**src/rtl/shift_pkg.sv**
```systemverilog
// Shared encodings for the iterative shift unit: operation modes and FSM states.
package shift_pkg;

    typedef enum logic [1:0] {
        MODE_LSL = 2'b00,
        MODE_LSR = 2'b01,
        MODE_ASR = 2'b10,
        MODE_ROR = 2'b11
    } mode_t;

    typedef enum logic [1:0] {
        IDLE  = 2'b00,
        SHIFT = 2'b01,
        DONE  = 2'b10
    } state_t;

endpackage

```
**src/rtl/shift_step.sv**
```systemverilog
// One combinational 1-bit shift/rotate step; out_bit is the bit that leaves the value.
module shift_step
    import shift_pkg::*;
#(
    parameter int WIDTH = 8
) (
    input  logic [WIDTH-1:0] value,
    input  mode_t            mode,
    input  logic             fill,
    output logic [WIDTH-1:0] next,
    output logic             out_bit
);

    always_comb begin
        next    = value;
        out_bit = value[0];
        case (mode)
            MODE_LSL: begin
                next    = {value[WIDTH-2:0], fill};
                out_bit = value[WIDTH-1];
            end
            MODE_LSR: next = {fill, value[WIDTH-1:1]};
            MODE_ASR: next = {value[WIDTH-1], value[WIDTH-1:1]};
            MODE_ROR: next = {value[0], value[WIDTH-1:1]};
            default:  next = value;
        endcase
    end

endmodule

```
**src/rtl/shift_unit.sv**
```systemverilog
// Iterative shifter: captures an operand and shifts it one bit per cycle for
// 'amount' cycles, then pulses done for one cycle.
module shift_unit
    import shift_pkg::*;
#(
    parameter  int WIDTH = 8,
    localparam int AMT_W = $clog2(WIDTH) + 1
) (
    input  logic             clk,
    input  logic             reset,
    input  logic             start,
    input  logic [1:0]       mode,
    input  logic [AMT_W-1:0] amount,
    input  logic             shift_in,
    input  logic [WIDTH-1:0] D,
    output logic [WIDTH-1:0] S,
    output logic             bb,
    output logic             busy,
    output logic             done
);

    state_t           state, state_nxt;
    mode_t            mode_q;
    logic             fill_q;
    logic [AMT_W-1:0] count;
    logic [WIDTH-1:0] step_val;
    logic             step_bit;
    logic             accept;

    shift_step #(.WIDTH(WIDTH)) u_step (
        .value   (S),
        .mode    (mode_q),
        .fill    (fill_q),
        .next    (step_val),
        .out_bit (step_bit)
    );

    // A new request is only taken when not mid-shift; DONE accepts back-to-back.
    assign accept = start && (state != SHIFT);
    assign busy   = (state == SHIFT);
    assign done   = (state == DONE);

    always_comb begin
        state_nxt = state;
        case (state)
            IDLE:    if (start) state_nxt = (amount != '0) ? SHIFT : DONE;
            SHIFT:   if (count == AMT_W'(1)) state_nxt = DONE;
            DONE:    state_nxt = start ? ((amount != '0) ? SHIFT : DONE) : IDLE;
            default: state_nxt = IDLE;
        endcase
    end

    always_ff @(posedge clk) begin
        if (reset) begin
            state  <= IDLE;
            S      <= '0;
            bb     <= 1'b0;
            count  <= '0;
            mode_q <= MODE_LSL;
            fill_q <= 1'b0;
        end else begin
            state <= state_nxt;
            if (accept) begin
                S      <= D;
                bb     <= 1'b0;
                mode_q <= mode_t'(mode);
                fill_q <= shift_in;
                count  <= amount;
            end else if (state == SHIFT) begin
                S     <= step_val;
                bb    <= step_bit;
                count <= count - AMT_W'(1);
            end
        end
    end

endmodule
```
**config.mk**
```make
export PLATFORM = asap7
export DESIGN_NAME = shift_unit
export DESIGN_NICKNAME = d
export VERILOG_FILES = /design/src/rtl/shift_pkg.sv /design/src/rtl/shift_step.sv /design/src/rtl/shift_unit.sv
export SDC_FILE = /design/constraint.sdc
export NUM_CORES = 1
export LEC_CHECK = 0
export BUFFER_PORTS_ARGS = -buffer_cell BUFx2_ASAP7_75t_R
export CAP_MARGIN = 10
export CORE_MARGIN = 2
export CORE_UTILIZATION = 50
export CORNER = TC
export DETAILED_ROUTE_END_ITERATION = 16
export GPL_ROUTABILITY_DRIVEN = 0
export GPL_TIMING_DRIVEN = 0
export PLACE_DENSITY = 0.78
export SLEW_MARGIN = 20
export SYNTH_ARGS = -nofsm -noshare
export SYNTH_HDL_FRONTEND = slang
export SYNTH_SLANG_ARGS = --single-unit
```
**constraint.sdc**
```tcl
# times in ps, capacitances in fF
create_clock -name clk -period 292 [get_ports clk]
set_input_delay 43.8 -clock clk [delete_from_list [all_inputs] [get_ports clk]]
set_output_delay 43.8 -clock clk [all_outputs]
set_load 2 [all_outputs]
```
* Word level (Yosys, flattened, before mapping)
Index checks and enable logic that the tools add are counted.
** Cells by class
- Add/subtract/negate cells :: 1
- Equal/unequal tests :: 10
- Mux-type cells :: 11
- Reduce and logical (&&, ||, !) cells :: 8
** Operators with widths (count)
- case mux 8 bit (4 select lines) :: 1
- two-way mux 8 bit :: 2
- two-way mux 2 bit :: 4
- two-way mux 4 bit :: 2
- == test 2 bit, second input constant :: 3
- case mux 2 bit (3 select lines) :: 1
- == test 2 x 1 -> 1 bit, second input constant :: 2
- == test 4 x 1 -> 1 bit, second input constant :: 1
- logical NOT 2 bit :: 2
- != test 2 x 1 -> 1 bit, second input constant :: 2
- != test 2 bit, second input constant :: 2
- AND reduction 2 bit :: 2
- nonzero test 4 bit :: 1
- subtractor 4 x 1 -> 4 bit, second input constant :: 1
- nonzero test 2 bit :: 1
- OR reduction 2 bit :: 1
- logical AND 1 bit :: 1
- two-way mux 1 bit :: 1
** Storage, ports and cells
- Register bits :: 18
- Input bits :: 18
- Word-level logic and storage cells :: 37

* Depth between registers and ports, before layout
- Depth in word-level cells :: 4
- Mapped depth :: 6

* By module
A second synthesis with hierarchy kept.
** Unflattened totals
- Cells, all modules :: 135
- Area total of the unflattened synthesis :: 16.373 um^2
** By module, submodules not included
- shift_unit :: instances 1, cells each 108, area an instance 13.764 um^2, seq. area each 5.249 um^2
- shift_step :: instances 1, cells each 27, area an instance 2.610 um^2, seq. area each 0.000 um^2

* Least setup slack after synthesis
OpenSTA, ideal clock, no wires.
- Path type :: flip-flop to flip-flop
- Start point :: register state[1]
- End point :: register S[1]
- Setup time :: 20.5 ps
- Data arrival time :: 181.5 ps
- Slack :: 90.1 ps
- Stages on the path, launching flop included :: 6
- Period minus slack after synthesis :: 201.9 ps
- Path through :: DFFHQNx1 > NAND2x2 > INVx2 > BUFx6f > NAND2x1 > AND4x2
** On the way
- Elaborated cells between the ends (all ways) :: 5
** RTL lines
- start: declaration :: line shift_unit.sv:22 : state_t state, state_nxt;
- start signal: assignment :: line shift_unit.sv:62 : state <= state_nxt;
- == test 2 x 1 -> 1 bit
- named net busy :: line shift_unit.sv:18 : output logic busy,
- nonzero test 2 bit (no line)
- end signal: assignment :: line shift_unit.sv:70 : S <= step_val;
- end: declaration :: line shift_unit.sv:16 : output logic [WIDTH-1:0] S,
The timed path passes the listed nets, and every way through them passes these cells.
A chain may end at the register's enable or synchronous reset.

* Worst setup path after layout
- Start point :: register state[1]
- End point :: output port busy
** On the way
- Word-level cells in the longest chain between the ends :: 1
** Ends and longest elaborated chain
- == test 2 x 1 -> 1 bit :: line shift_unit.sv:40 : assign busy = (state == SHIFT);
- end: declaration :: line shift_unit.sv:18
Every way passes these cells.

==> results_dict.tcl <==
set metrics [dict create \
    power.share.clock 0.202 \
    ys_types 27 \
    timing.final.crit_share 0.9268 \
    tightest_slew_ps 65.53 \
    hold_depth 2 \
    ys_ff_latch 18 \
    grt_overflow_total 0 \
    final_max_slew_viol_count 0 \
    tns_ps 0 \
    cts.root.buffer_cell "BUFx2" \
    area_delta_synth_final_pct 20.84 \
    clk_latency_ps 46 \
    path_clk_slew_ps 33 \
    synth_commonest_cells "DFFHQNx1, NAND2x1, OA211x2" \
    hp-class "in2reg" \
    clock_sinks 18 \
    slew_headroom 0.7952 \
    synth-async-reset-ratio 0 \
    internal_power_uw 136.3 \
    avgSynthCellArea_um2 0.1235 \
    pwr_density_cell_mw_per_mm2 10200 \
    syn_area_um2 16.30 \
    synthTopCellsByArea "DFFHQNx1, OA211x2, NAND2x1" \
    routedWlPerCell_um 1.748 \
    drtIter0Drc 57 \
    routed_via_density 6.584 \
    reg2reg_slack_ps 72 \
    hold_viol_final 0 \
    die_h_um 9.709 \
    clockBufferDepth 2 \
    fp.dieW_um 9.709 \
    synth_compound_area_frac 0.3336 \
    seq_power_share 0.452 \
    cpMaxStageDelayCell "DFFHQNx1" \
    synth_xor_area_frac 0 \
    swShare 0.3213 \
    timing.rr.start "state[1]" \
    wl_um 353 \
    ys.warnings.count 1 \
    final-setup-viol-count 0 \
    synth_fa_ha_area_frac 0 \
    p_switching_uw 64.53 \
    core_um2 30.33 \
    start_util 0.5375 \
    synthesis.instances 132 \
    finalNonFillerCells 202 \
    drc 0 \
    crit_chain "NAND2x2 > INVx2 > BUFx6f > BUFx2" \
    ant_nets 0 \
    fmax_ghz 3.695 \
    htree_levels 1 \
    cpPeakStageDelay_ps 81 \
    status "completed" \
    pin_count 29 \
    post-synth-top-area-cell "DFFHQNx1" \
    crit_fanout 10 \
    critPathKind "reg2out" \
    crit_buf_inv 3 \
    placedCellCount 198 \
    period_needed_ps 270.6 \
    peakVddDrop_uv 5725 \
    dr.pass1.iters 3 \
    ys.flop_type "DFFHQNx1" \
    fin_skew_ps 3.478 \
    p_leak_uw 0.01594 \
    dp_hpwl_um 280.7 \
    comb_power_share 0.347 \
    synth_fp_nets 150 \
    startpoint_type "flip-flop" \
    cts-resized-gates 0 \
    critPathTopFamily "flip-flops" \
    cp.arrival_ps 227 \
    std_cell_rows 20 \
    holdBufCountCts 0 \
    yosysMostFrequentCell "DFFHQNx1" \
    cts_tree "done" \
    holdCritStartpoint "reset" \
    drv_cap 0 \
    critical_path_required_ps 248 \
    holdPathEnd "count[1]" \
    grt_use_total 0.04442 \
    cts_made_buffers 3 \
    antenna_cells 0 \
    worstSetupEndpointType "output port" \
    grt_pass1_vias 1205 \
    io_buffer_count 26 \
    grt_pass1_wl_um 556 \
    reg2reg_to "S[1]" \
    finalNetCount 181 \
    grt_max_degree 11 \
    post-cts-setup-buffers 0 \
    synth_top_area_frac 0.3220 \
    vias 1330 \
    drive_above_1_share 0.4691 \
    synth_comb_area_leader "compound AO/OA/AOI/OAI gates" \
    dieArea_um2 94.26 \
    synth_seq_area_share 0.3220 \
    synthSimpleGateAreaFrac 0.2236 \
    reg2reg_depth 5 \
    rsz0062_at_grt "no" \
]
## final cells by class
type | count | area (µm²)
plain buffers | 9 | 1.035
clock buffers | 4 | 0.3353
fillers | 175 | 10.63
inverters | 19 | 0.9331
multi-input cells | 86 | 9.083
flip-flops and latches | 18 | 5.249
well taps | 40 | 1.166
repair buffers | 26 | 1.895
## metal layers
metal | vias up | global-route usage | wire length [µm] | part of all wire
M7 | - | 0 | 0 | 0
M1 | 524 | - | - | -
M4 | 18 | 0.01789 | 33 | 0.093
M5 | 0 | 0.01727 | 16 | 0.045
M3 | 91 | 0.08615 | 163 | 0.46
M6 | 0 | 0 | 0 | 0
M2 | 697 | 0.09453 | 138 | 0.39
## registers in the layout (all words and copies together), names as in the netlist
| name | flops |
|---|---|
| S | 8 |
| bb | 1 |
| count | 4 |
| fill_q | 1 |
| mode_q | 2 |
| state | 2 |
## cells by family (layout without fill, tap and decap cells)
kind of cell | count (synthesis) | count (layout)
and+or+nand+nor | 40 | 40
DFF | 18 | 18
AOI/OAI and AO/OA | 46 | 46
buffers and inverters | 28 | 58
## power groups by stage
stage	Sequential (µW)	Clock [µW]	Combinational (µW)
after floorplan	92.6	0	56.5
after global placement	93.5	0	69.2
after detailed placement	93.8	0	69.8
after CTS	90.6	41.3	70.0
after global routing	91.2	43.2	72.9
final	90.7	40.5	69.6
## worst register-to-register path: stages (launching register included)
cell	delay [ps]
DFFHQNx1	81
NAND2x2	37
INVx2	16
BUFx6f	24
NAND2x1	16
AND4x2	36
## worst max path at each step
stage / from / endpoint / cells after the start
after CTS: state[1] / busy / 4
after floorplan: state[1] / S[1] / 5
after detailed placement: state[1] / S[1] / 5
after global routing: state[1] / busy / 4
final: state[1] / busy / 4
after global placement: state[1] / S[1] / 5
## metrics by stage
step	setup slack (ps)	instance area [µm²]	hold slack, ps	utilization	total power (µW)
2_1_floorplan	90.05	16.30	52.75	-	149.1
3_3_place_gp	77.97	19.36	65.94	0.6385	162.8
3_5_place_dp	75.29	19.36	66.90	0.6385	163.6
4_1_cts	20.59	19.70	10.81	0.6495	201.9
5_1_grt	13.68	19.70	10.28	0.6495	207.3
6_report	21.37	19.70	11.28	0.6495	200.8
## placed cells by master (no fill, tap or decap), types with 4 or more instances in the layout
| master | count |
|---|---|
| BUFx2 | 30 |
| DFFHQNx1 | 18 |
| NAND2x1 | 15 |
| OA211x2 | 14 |
| INVx1 | 13 |
| AO21x1 | 10 |
| AND3x1 | 8 |
| OA21x2 | 6 |
| AOI211x1 | 6 |
| INVx2 | 5 |
| BUFx6f | 4 |
| OR2x2 | 4 |
| OR3x1 | 4 |
| AO32x1 | 4 |
(Power assumes the default switching activity.)
